### src/rtl/cpu_pkg.sv
// Shared datapath definitions: default widths and the per-lane holding state.
package cpu_pkg;

  localparam int DATA_W_DEF = 8;
  localparam int N_OUT_DEF  = 4;

  typedef enum logic {
    LANE_EMPTY = 1'b0,
    LANE_FULL  = 1'b1
  } lane_state_t;

endpackage

### src/rtl/demux_slot.sv
// One-entry holding register for a single output lane, with load, drain and flush.
module demux_slot
  import cpu_pkg::*;
#(
  parameter int DATA_W = DATA_W_DEF
) (
  input  logic              clk,
  input  logic              rst,
  input  logic              flush,
  input  logic              load,
  input  logic              ready,
  input  logic [DATA_W-1:0] load_data,
  output logic              valid,
  output logic [DATA_W-1:0] data
);

  lane_state_t       state_q;
  lane_state_t       state_n;
  logic [DATA_W-1:0] data_q;

  always_ff @(posedge clk or posedge rst) begin
    if (rst) begin
      state_q <= LANE_EMPTY;
    end else begin
      state_q <= state_n;
    end
  end

  // A drain and a load in the same cycle keep the lane FULL with the new word.
  always_comb begin
    state_n = state_q;
    case (state_q)
      LANE_EMPTY: if (!flush && load) state_n = LANE_FULL;
      LANE_FULL: begin
        if (flush)              state_n = LANE_EMPTY;
        else if (!load && ready) state_n = LANE_EMPTY;
      end
    endcase
  end

  always_ff @(posedge clk or posedge rst) begin
    if (rst) begin
      data_q <= '0;
    end else if (load && !flush) begin
      data_q <= load_data;
    end
  end

  assign valid = (state_q == LANE_FULL);
  assign data  = data_q;

endmodule

### src/rtl/bus_demux.sv
// One-to-N stream router: steers each accepted word into the holding slot picked by in_sel.
module bus_demux
  import cpu_pkg::*;
#(
  parameter int DATA_W = DATA_W_DEF,
  parameter int N_OUT  = N_OUT_DEF
) (
  input  logic                       clk,
  input  logic                       rst,
  input  logic                       flush,
  input  logic                       in_valid,
  output logic                       in_ready,
  input  logic [$clog2(N_OUT)-1:0]   in_sel,
  input  logic [DATA_W-1:0]          in_data,
  output logic [N_OUT-1:0]           out_valid,
  input  logic [N_OUT-1:0]           out_ready,
  output logic [N_OUT*DATA_W-1:0]    out_data,
  output logic [15:0]                xfer_cnt
);

  localparam int SEL_W = $clog2(N_OUT);

  logic             accept;
  logic [N_OUT-1:0] load;
  logic [15:0]      cnt_q;

  // The selected lane can take a word if it is empty or is being drained this cycle.
  assign in_ready = !flush && (!out_valid[in_sel] || out_ready[in_sel]);
  assign accept   = in_valid && in_ready;

  for (genvar i = 0; i < N_OUT; i++) begin : g_lane
    assign load[i] = accept && (in_sel == SEL_W'(i));

    demux_slot #(
      .DATA_W(DATA_W)
    ) u_slot (
      .clk      (clk),
      .rst      (rst),
      .flush    (flush),
      .load     (load[i]),
      .ready    (out_ready[i]),
      .load_data(in_data),
      .valid    (out_valid[i]),
      .data     (out_data[i*DATA_W +: DATA_W])
    );
  end

  always_ff @(posedge clk or posedge rst) begin
    if (rst) begin
      cnt_q <= '0;
    end else if (accept) begin
      cnt_q <= cnt_q + 16'd1;
    end
  end

  assign xfer_cnt = cnt_q;

endmodule
### config.mk
export PLATFORM = ihp-sg13g2
export DESIGN_NAME = bus_demux
export DESIGN_NICKNAME = d
export VERILOG_FILES = /design/src/rtl/cpu_pkg.sv /design/src/rtl/demux_slot.sv /design/src/rtl/bus_demux.sv
export SDC_FILE = /design/constraint.sdc
export NUM_CORES = 1
export LEC_CHECK = 0
export BUFFER_PORTS_ARGS = -buffer_cell sg13g2_buf_2
export CAP_MARGIN = 15
export CORE_UTILIZATION = 50
export CTS_CLUSTER_SIZE = 7
export DETAILED_ROUTE_END_ITERATION = 12
export GPL_ROUTABILITY_DRIVEN = 0
export PLACE_DENSITY = 0.89
export REMOVE_ABC_BUFFERS = 1
export SLEW_MARGIN = 20
export SYNTH_ARGS = -nofsm -noshare
export SYNTH_HDL_FRONTEND = slang
export SYNTH_SLANG_ARGS = --single-unit
### constraint.sdc
create_clock -name clk -period 3.15 [get_ports clk]
set_input_delay 0.63 -clock clk [delete_from_list [all_inputs] [get_ports clk]]
set_output_delay 0.63 -clock clk [all_outputs]
set_load 0.005 [all_outputs]
==> impl_metrics.toml, run 1 <==
[worst_hold_path]
hp-start = "xfer_cnt[15]$_DFFE_PP0P_"
worstHoldPathType = "register to register"
hold_depth = 1
worstHoldEndpoint = "xfer_cnt[15]$_DFFE_PP0P_"

[floorplan]
die_area_sq_mm = 0.0158
taps = 0
core_area_sq_mm = 0.00785
num_io_pins = 71
fp.dieW_um = 126
fp.dieH_um = 126
initial_core_util_pct = 52.6
fp-row-count = 23

[route]
first_pass_iters = 4
drc = 0
postRouteAntennaNets = 0
drt_iter0_drc = 84
route.vias.total = 1481
wl_metal3_um = 3680
drt_wl_total_um = 7490
wl_per_cell_um = 29.4
wl_metal2_um = 3750
avgViaCountPerCell = 5.81
topRoutingLayerUsed = "Metal4"
route.metal4.wl_um = 64

[global_routing]
grt_pass1_vias = 1692
gr-total-overflow = 0
grtUsageTotal_pct = 6.71
grt_max_degree = 9
grt_pass1_wl_um = 11500
antenna_found_initial = 0

[synthesis]
muxShareOfSynthArea_pct = 15.0
synth_commonest_cells = "dfrbpq_1, mux2_1, xor2_1"
synth_comb_area_leader = "multiplexers"
synth-compound-area-share_pct = 0.880
synth_area_per_cell_sq_um = 24.4
synth_seq_area_share_pct = 61.8
ys_ff_latch = 52
synth_top_area_cell = "dfrbpq_1"
yosysWarnings = 1
synth_cell_types = 22
synth-main-ff-cell = "dfrbpq_1"
synthCells = 169
synth_top_area_share_pct = 61.8
synth_xor_area_share_pct = 5.63
synth.area.top_cells = "dfrbpq_1, mux2_1, nor4_2"
yosys.area_share.simple_pct = 12.3
synth_most_common_cell = "dfrbpq_1"
syn-cell-area_sq_mm = 0.00412

[layout]
area_delta_synth_final_pct = 18.5
num_antenna_cells = 0
final_area_sq_mm = 0.00489
layout.nets = 271
layout-drive-gt1-share_pct = 34.5
multi_input_area_sq_mm = 0.00139
nFillCells = 377
utilization_pct = 62.3
stdcell_count = 255
regArea_sq_mm = 0.00255

[timing]
fin_setup_tns_ps = 0
rsz0062_at_grt = "no"
drv_fanout = 0
worstMarginPinSlew_ps = 784
setup_viol = 0
final_max_slew_viol_count = 0
final_hold_viol_count = 0
relSlewSlack_pct = 68.7
skew_ps = 4.51
period_needed_ps = 1900
fmax_mhz = 526
fin_crit_sh_pct = 60.3

[outcome]
outcome = "complete, no violations"

[critical_path]
r2r_end = "g_lane[2].u_slot.data[5]$_DFFE_PP0P_"
cp.buffers_inverters = 2
crit_path_start_kind = "input port"
max_stage_delay_ps = 660
crit_type = "input port to register"
rr_worst_depth = 4
end_kind = "register"
r2r-start = "g_lane[2].u_slot.valid$_DFF_PP0_"
critPathTopFamily = "simple AND/OR/NAND/NOR gates"
crit_fanout = 6
critPathSlowestCell = "nor4_1"
cp.required_ps = 3260
arrival_ps = 2010
r2r_slack_ps = 1660
critical_path.cell_chain = "buf_2 -> nand2b_1 -> nor4_1 -> buf_1 -> mux2_1"

[power_and_ir_drop]
power_mw = 1.67
power_density_mw_per_mm2 = 342
ir_worst_vdd_mv = 2.63
leakagePower_nw = 216

[clock_network]
ctsHoldBuffers = 0
clkTransAtPathRegs_ps = 50
clock_path_buffers = 2
cts_tree = "done"
cts_sinks = 52
cts_root_buffer = "buf_4"
insertion_delay_ps = 230
cts_resized = 0
cts_setup_buffers = 0
htreeDepth = 3
cts_made_buffers = 9

[placement]
placed_area_sq_mm = 0.00474
placed_cells = 242
io_buffers = 70
dp_hpwl_um = 6000

[job]
drv_cap = 0
-- power breakdown --
group,total [mW],internal (mW),switching (mW)
logic,0.270,0.158,0.112
registers,1.16,1.08,0.0747
clock network,0.244,0.109,0.135
total,1.67,1.35,0.321
-- cell type report --
type | count | area share, %
Clock inverter | 4 | 0.445
Timing Repair Buffer | 86 | 15.4
Clock buffer | 9 | 2.67
Multi-Input combinational cell | 96 | 28.5
Sequential cell | 52 | 52.1
Inverter | 8 | 0.891
-- through the flow --
stage	worst slack, ps	hold WS (ps)
final	1250	280
after global routing	1150	294
after CTS	1260	284
after detailed placement	1020	267
after global placement	1030	266
after floorplan	1020	264
-- worst register-to-register path, stage delays in order (launching register included) --
cell	delay, ps
dfrbpq_1	200
nor2b_1	100
nor4_1	610
buf_1	280
mux2_1	190
-- kinds of logic (layout without fill, tap and decap cells) --
logic type	after synthesis	after routing
simple gates	43	43
compound gates	4	4
mux	33	33
flops	52	52
xor+xnor	16	16
buf+inv	21	107
-- metal layers --
layer | track usage [%] | vias up
Metal5 | 0 | -
Metal4 | 0 | 0
Metal3 | 11.3 | 12
Metal2 | 16.1 | 675
Metal1 | - | 794
-- flip-flops by register name, summed over array words and instances (netlist names) --
| register | count |
|---|---|
| g_lane.u_slot.valid | 4 |
| g_lane.u_slot.data | 32 |
| xfer_cnt | 16 |
-- how the worst max path moves through the flow --
stage / slack [ps] / to / start / cells after the start
2_1_floorplan: 1020 / g_lane[0].u_slot.data[0]$_DFFE_PP0P_ / flush / 3
3_3_place_gp: 1030 / g_lane[2].u_slot.data[4]$_DFFE_PP0P_ / flush / 5
3_5_place_dp: 1020 / g_lane[2].u_slot.data[5]$_DFFE_PP0P_ / flush / 5
4_1_cts: 1260 / g_lane[2].u_slot.data[5]$_DFFE_PP0P_ / flush / 5
5_1_grt: 1150 / g_lane[2].u_slot.data[5]$_DFFE_PP0P_ / flush / 5
6_report: 1250 / g_lane[2].u_slot.data[5]$_DFFE_PP0P_ / flush / 5
-- cells in the final DEF (no fill, tap or decap) --
master    count
a21oi_1       4
and4_1        1
buf_1        16
buf_2        70
buf_4         9
dfrbpq_1     52
inv_1        12
mux2_1       32
mux4_1        1
nand2_1       6
nand2b_1      1
nand3_1       3
nand4_1       1
nor2_1        6
nor2b_1       4
nor3_1        5
nor4_1        5
nor4_2        9
or3_1         2
xnor2_1       5
xor2_1       11
No activity file was read; power rests on OpenSTA's default activity.
==> run 2: changes to the inputs <==
Settings changed: ABC_AREA set to 1, CORE_UTILIZATION 50 to 47, PLACE_DENSITY 0.89 to 0.87.
Clock period 3.15 ns to 1.7 ns, I/O delays scaled along.
==> impl_metrics.toml, run 2 <==
[clock_network]
cts_tree = "done"
ctsHoldBuffers = 0
clkTransAtPathRegs_ps = 50
cts_setup_buffers = 0
htreeDepth = 3
cts_made_buffers = 9
clock_path_buffers = 2
cts_root_buffer = "buf_4"
cts_sinks = 52
cts_resized = 0
insertion_delay_ps = 230

[synthesis]
synth_commonest_cells = "dfrbpq_1, nand2_1, o21ai_1"
synth-main-ff-cell = "dfrbpq_1"
synthCells = 236
synth_seq_area_share_pct = 60.3
synth_comb_area_leader = "simple AND/OR/NAND/NOR gates"
synth_most_common_cell = "dfrbpq_1"
syn-cell-area_sq_mm = 0.00422
yosys.area_share.simple_pct = 18.8
yosysWarnings = 1
synth_xor_area_share_pct = 3.44
synth_area_per_cell_sq_um = 17.9
synth.area.top_cells = "dfrbpq_1, nand2_1, o21ai_1"
muxShareOfSynthArea_pct = 0
synth_top_area_share_pct = 60.3
ys_ff_latch = 52
synth_cell_types = 24
synth-compound-area-share_pct = 9.62
synth_top_area_cell = "dfrbpq_1"

[timing]
rsz0062_at_grt = "no"
fin_ws_ps = 310
worstMarginPinSlew_ps = 269
fin_crit_sh_pct = 81.8
period_needed_ps = 1390
setup_viol = 0
final_hold_viol_count = 0
fin_setup_tns_ps = 0
drv_fanout = 0
relSlewSlack_pct = 89.3
final_max_slew_viol_count = 0
skew_ps = 3.43
fmax_mhz = 719

[global_routing]
grtUsageTotal_pct = 6.54
antenna_found_initial = 0
gr-total-overflow = 0
grt_pass1_wl_um = 12400
grt_pass1_vias = 1884
grt_max_degree = 9

[floorplan]
num_io_pins = 71
core_area_sq_mm = 0.00853
fp-row-count = 24
taps = 0
initial_core_util_pct = 49.5
fp.dieH_um = 130
die_area_sq_mm = 0.0168
fp.dieW_um = 130

[critical_path]
critPathSlowestCell = "nand3_1"
r2r_slack_ps = 340
rr_worst_depth = 9
cp.buffers_inverters = 3
r2r_end = "xfer_cnt[11]$_DFFE_PP0P_"
cp.required_ps = 1820
critPathTopFamily = "simple AND/OR/NAND/NOR gates"
critical_path_depth = 12
arrival_ps = 1510
crit_fanout = 8
r2r-start = "g_lane[1].u_slot.valid$_DFF_PP0_"
end_kind = "register"
crit_path_start_kind = "input port"
critical_path.cell_chain = "buf_2 -> inv_2 -> nand2_2 -> nor2b_2 -> nor2_2 -> nand2_2 -> nand2_1 -> nand3_1 -> buf_1 -> nor2b_1 -> nand3_1 -> nor2b_1"
crit_type = "input port to register"
max_stage_delay_ps = 200

[route]
wl_per_cell_um = 24.6
route.vias.total = 1765
first_pass_iters = 4
drc = 0
drt_iter0_drc = 110
drt_wl_total_um = 7930
avgViaCountPerCell = 5.46
postRouteAntennaNets = 0

[worst_hold_path]
worstHoldEndpoint = "g_lane[1].u_slot.data[1]$_DFFE_PP0P_"
worstHoldPathType = "register to register"
hold_depth = 2
hp-start = "g_lane[1].u_slot.data[1]$_DFFE_PP0P_"

[job]
drv_cap = 0

[layout]
layout-drive-gt1-share_pct = 31.9
largest_register_ffs = 32
layout.nets = 339
layout_common_cells = "buf_2, dfrbpq_1, nand2_1"
utilization_pct = 58.3
num_antenna_cells = 0
layout_commonest_cell = "buf_2"
area_delta_synth_final_pct = 17.8
nFillCells = 441

[power_and_ir_drop]
seqPwrFrac_pct = 69.9
p_sw_mw = 0.576
leakagePower_nw = 253
internal_power_mw = 2.39
clockPowerShare_pct = 15.3
p_sw_share_pct = 19.4
ir_worst_vdd_mv = 5.97
power_density_mw_per_mm2 = 597
power_frac_comb_pct = 14.8

[placement]
dp_hpwl_um = 6330
io_buffers = 70
place_ws_ps = 84.3

[outcome]
outcome = "complete, no violations"
==> run 2: cell count changes after synthesis, sizes merged, moves of 3 or more <==
cell / previous run / this run
a22oi: 0 / 4
xnor2: 5 / 9
nand2: 6 / 52
nor2: 6 / 9
o21ai: 0 / 34
nor4: 14 / 0
inv: 8 / 26
nand2b: 1 / 8
xor2: 11 / 1
nand3: 3 / 11
mux2: 32 / 0
==> run 2: worst max-delay path by stage <==
stage                                                 from                              endpoint  slack [ps]
after floorplan                                        rst  g_lane[0].u_slot.data[0]$_DFFE_PP0P_         240
after global placement                           in_sel[1]              xfer_cnt[11]$_DFFE_PP0P_         160
after detailed placement                         in_sel[1]              xfer_cnt[11]$_DFFE_PP0P_          80
after CTS                                        in_sel[1]              xfer_cnt[11]$_DFFE_PP0P_         330
after global routing      g_lane[0].u_slot.valid$_DFF_PP0_              xfer_cnt[11]$_DFFE_PP0P_         210
final                                            in_sel[1]              xfer_cnt[11]$_DFFE_PP0P_         310
==> run 2: per-stage QoR <==
stage / power (mW) / hold slack, ps / area (sq um) / cells
5_1_grt: 3.10 / 289 / 4970 / 323
3_5_place_dp: 2.55 / 282 / 4820 / 310
6_report: 2.97 / 290 / 4970 / 323
4_1_cts: 2.99 / 295 / 4970 / 323
2_1_floorplan: 2.26 / 276 / 4050 / 224
3_3_place_gp: 2.52 / 277 / 4820 / 310
==> run 2: kinds of logic after synthesis <==
logic type	count (synthesis)
compound gates	44
xor+xnor	10
flops	52
buf+inv	38
simple gates	92
==> run 2: layer usage <==
| metal | wire (um) | track usage (%) | part of all wire, % | up-vias |
|---|---|---|---|---|
| Metal5 | 0 | 0 | 0 | - |
| Metal4 | 82 | 0.0275 | 1.0 | 0 |
| Metal3 | 3370 | 9.87 | 42 | 25 |
| Metal2 | 4480 | 17.2 | 56 | 776 |
| Metal1 | - | - | - | 964 |
==> run 2: layout make-up <==
type | count | area (sq um) | share of cell area [%]
repair buffers | 86 | 771 | 15.5
clock inverters | 4 | 21.8 | 0.438
multi-input cells | 146 | 1340 | 27.0
clock buffers | 9 | 131 | 2.63
flip-flops and latches | 52 | 2550 | 51.2
inverters | 26 | 158 | 3.17
==> run 2: tightest hold or removal path: cells and delay by family (launching register included) <==
kind / cells / cell delay, ps
DFF: 1 / 180
and+or+nand+nor: 1 / 40
AOI/OAI and AO/OA: 1 / 40
==> run 2: power groups by stage <==
stage	logic, mW	registers (mW)	clock network, mW
after floorplan	0.184	2.08	0
after global placement	0.431	2.09	0
after detailed placement	0.450	2.10	0
after CTS	0.450	2.08	0.462
after global routing	0.491	2.10	0.509
final	0.438	2.08	0.454
==> run 3: changes to the inputs <==
Settings changed: ABC_AREA 1 to 0.
Clock period 1.7 ns to 1.22 ns, I/O delays scaled along.
==> impl_metrics.toml, run 3 (same netlist as run 1, synthesis figures left out) <==
[global_routing]
antenna_found_initial = 0
grt_max_degree = 9
grt_pass1_vias = 1665
grt_pass1_wl_um = 11700
grtUsageTotal_pct = 6.68
gr-total-overflow = 0

[layout]
regArea_sq_mm = 0.00255
layout_common_cells = "buf_2, dfrbpq_1, mux2_1"
layout.nets = 286
num_antenna_cells = 0
nFillCells = 438
multi_input_area_sq_mm = 0.00141
final_area_sq_mm = 0.00508
layout-drive-gt1-share_pct = 38.5
largest_register_ffs = 32
layout_commonest_cell = "buf_2"
area_delta_synth_final_pct = 23.1
utilization_pct = 60.1

[floorplan]
fp-row-count = 24
num_io_pins = 71
fp.dieW_um = 129
initial_core_util_pct = 48.8
taps = 0
die_area_sq_mm = 0.0166
core_area_sq_mm = 0.00845
fp.dieH_um = 129

[timing]
setup_viol = 0
relSlewSlack_pct = 87.2
worstMarginPinSlew_ps = 320
skew_ps = 5.86
fin_crit_sh_pct = 94.5
period_needed_ps = 1150
final_max_slew_viol_count = 0
final_hold_viol_count = 0
fmax_mhz = 867
drv_fanout = 0

[route]
postRouteAntennaNets = 0
first_pass_iters = 4
route.vias.total = 1558
drt_wl_total_um = 7850
avgViaCountPerCell = 5.77
wl_per_cell_um = 29.1
drc = 0
drt_iter0_drc = 99

[critical_path]
cp.buffers_inverters = 2
critPathTopFamily = "simple AND/OR/NAND/NOR gates"
crit_path_start_kind = "register"
critical_path.cell_chain = "nor2b_2 -> buf_1 -> nor4_1 -> buf_2 -> mux2_1"
r2r_slack_ps = 70
critPathSlowestCell = "nor4_1"
max_stage_delay_ps = 260
arrival_ps = 1260
crit_fanout = 6
rr_worst_depth = 5
r2r_end = "g_lane[0].u_slot.data[3]$_DFFE_PP0P_"
cp.required_ps = 1330
crit_type = "register to register"
end_kind = "register"
r2r-start = "g_lane[0].u_slot.valid$_DFF_PP0_"

[outcome]
outcome = "complete, no violations"

[clock_network]
cts_tree = "done"
clock_path_buffers = 2
cts_sinks = 52
clkTransAtPathRegs_ps = 50
ctsHoldBuffers = 0
cts_made_buffers = 9
insertion_delay_ps = 230
htreeDepth = 3
cts_root_buffer = "buf_4"

[worst_hold_path]
worstHoldPathType = "input port to register"
hp-start = "in_data[2]"
hold_depth = 2
worstHoldEndpoint = "g_lane[2].u_slot.data[2]$_DFFE_PP0P_"

[power_and_ir_drop]
leakagePower_nw = 241
power_density_mw_per_mm2 = 857
ir_worst_vdd_mv = 4.55

[placement]
dp_hpwl_um = 6380
io_buffers = 70
placed_area_sq_mm = 0.00490

[job]
drv_cap = 0
run 3: cell types whose count changed in the layout (fill, tap and decap cells not counted), moves of 8 or more:
cell,change
xor2_1,+10
nand2_1,-41
mux2_1,+32
inv_1,-15
nor4_2,+9
nand3_1,-8
buf_1,+10
o21ai_1,-34
run 3: area by class of cell:
| class | instances | share of cell area (%) |
|---|---|---|
| flip-flops and latches | 52 | 50.2 |
| inverters | 8 | 0.857 |
| clock buffers | 9 | 2.57 |
| multi-input cells | 96 | 27.7 |
| clock inverters | 4 | 0.429 |
| repair buffers | 101 | 18.2 |
run 3: how the worst max path moves through the flow:
| stage | startpoint | endpoint | slack, ps | cells after the start |
|---|---|---|---|---|
| finish | g_lane[0].u_slot.valid$_DFF_PP0_ | g_lane[0].u_slot.data[3]$_DFFE_PP0P_ | 70 | 5 |
| global route | g_lane[3].u_slot.valid$_DFF_PP0_ | in_ready | -10 | 4 |
| CTS | g_lane[3].u_slot.valid$_DFF_PP0_ | in_ready | 4 | 4 |
| detailed placement | flush | g_lane[0].u_slot.data[3]$_DFFE_PP0P_ | -60 | 5 |
| global placement | flush | g_lane[0].u_slot.data[4]$_DFFE_PP0P_ | -40 | 5 |
| floorplan | flush | g_lane[0].u_slot.data[0]$_DFFE_PP0P_ | -520 | 3 |
run 3: repair_timing:
item                       CTS  global route
setup buffers                0             1
setup endpoints to repair    0             1
gates resized for setup      0             7
run 3: through the flow:
step / hold WS, ps / TNS, ps / worst slack (ps) / cells / total power [mW]
6_report: 227 / 0 / 67.0 / 270 / 4.35
5_1_grt: 200 / -13.6 / -13.6 / 270 / 4.54
4_1_cts: 214 / 0 / 4.41 / 269 / 4.38
3_5_place_dp: 270 / -271 / -62.0 / 256 / 3.76
3_3_place_gp: 268 / -204 / -44.7 / 256 / 3.72
2_1_floorplan: 264 / -25830 / -523 / 156 / 3.28
run 3: per-layer routing:
layer | routed length (um) | part of all wire, % | GRT usage, %
Metal2 | 4440 | 57 | 17.7
Metal3 | 3260 | 42 | 9.94
Metal4 | 150 | 1.9 | 0
Metal5 | 0 | 0 | 0
run 3: worst reg2reg max path, delay by kind of cell, from the launching register on:
kind,cells,stage delay (ps)
flip-flops,1,200
buffers and inverters,2,300
multiplexers,1,190
AND/OR/NAND/NOR,2,350
run 3: where the power goes:
group / internal (mW) / switching [mW]
logic: 0.434 / 0.311
registers: 2.80 / 0.172
clock network: 0.282 / 0.351
total: 3.52 / 0.834
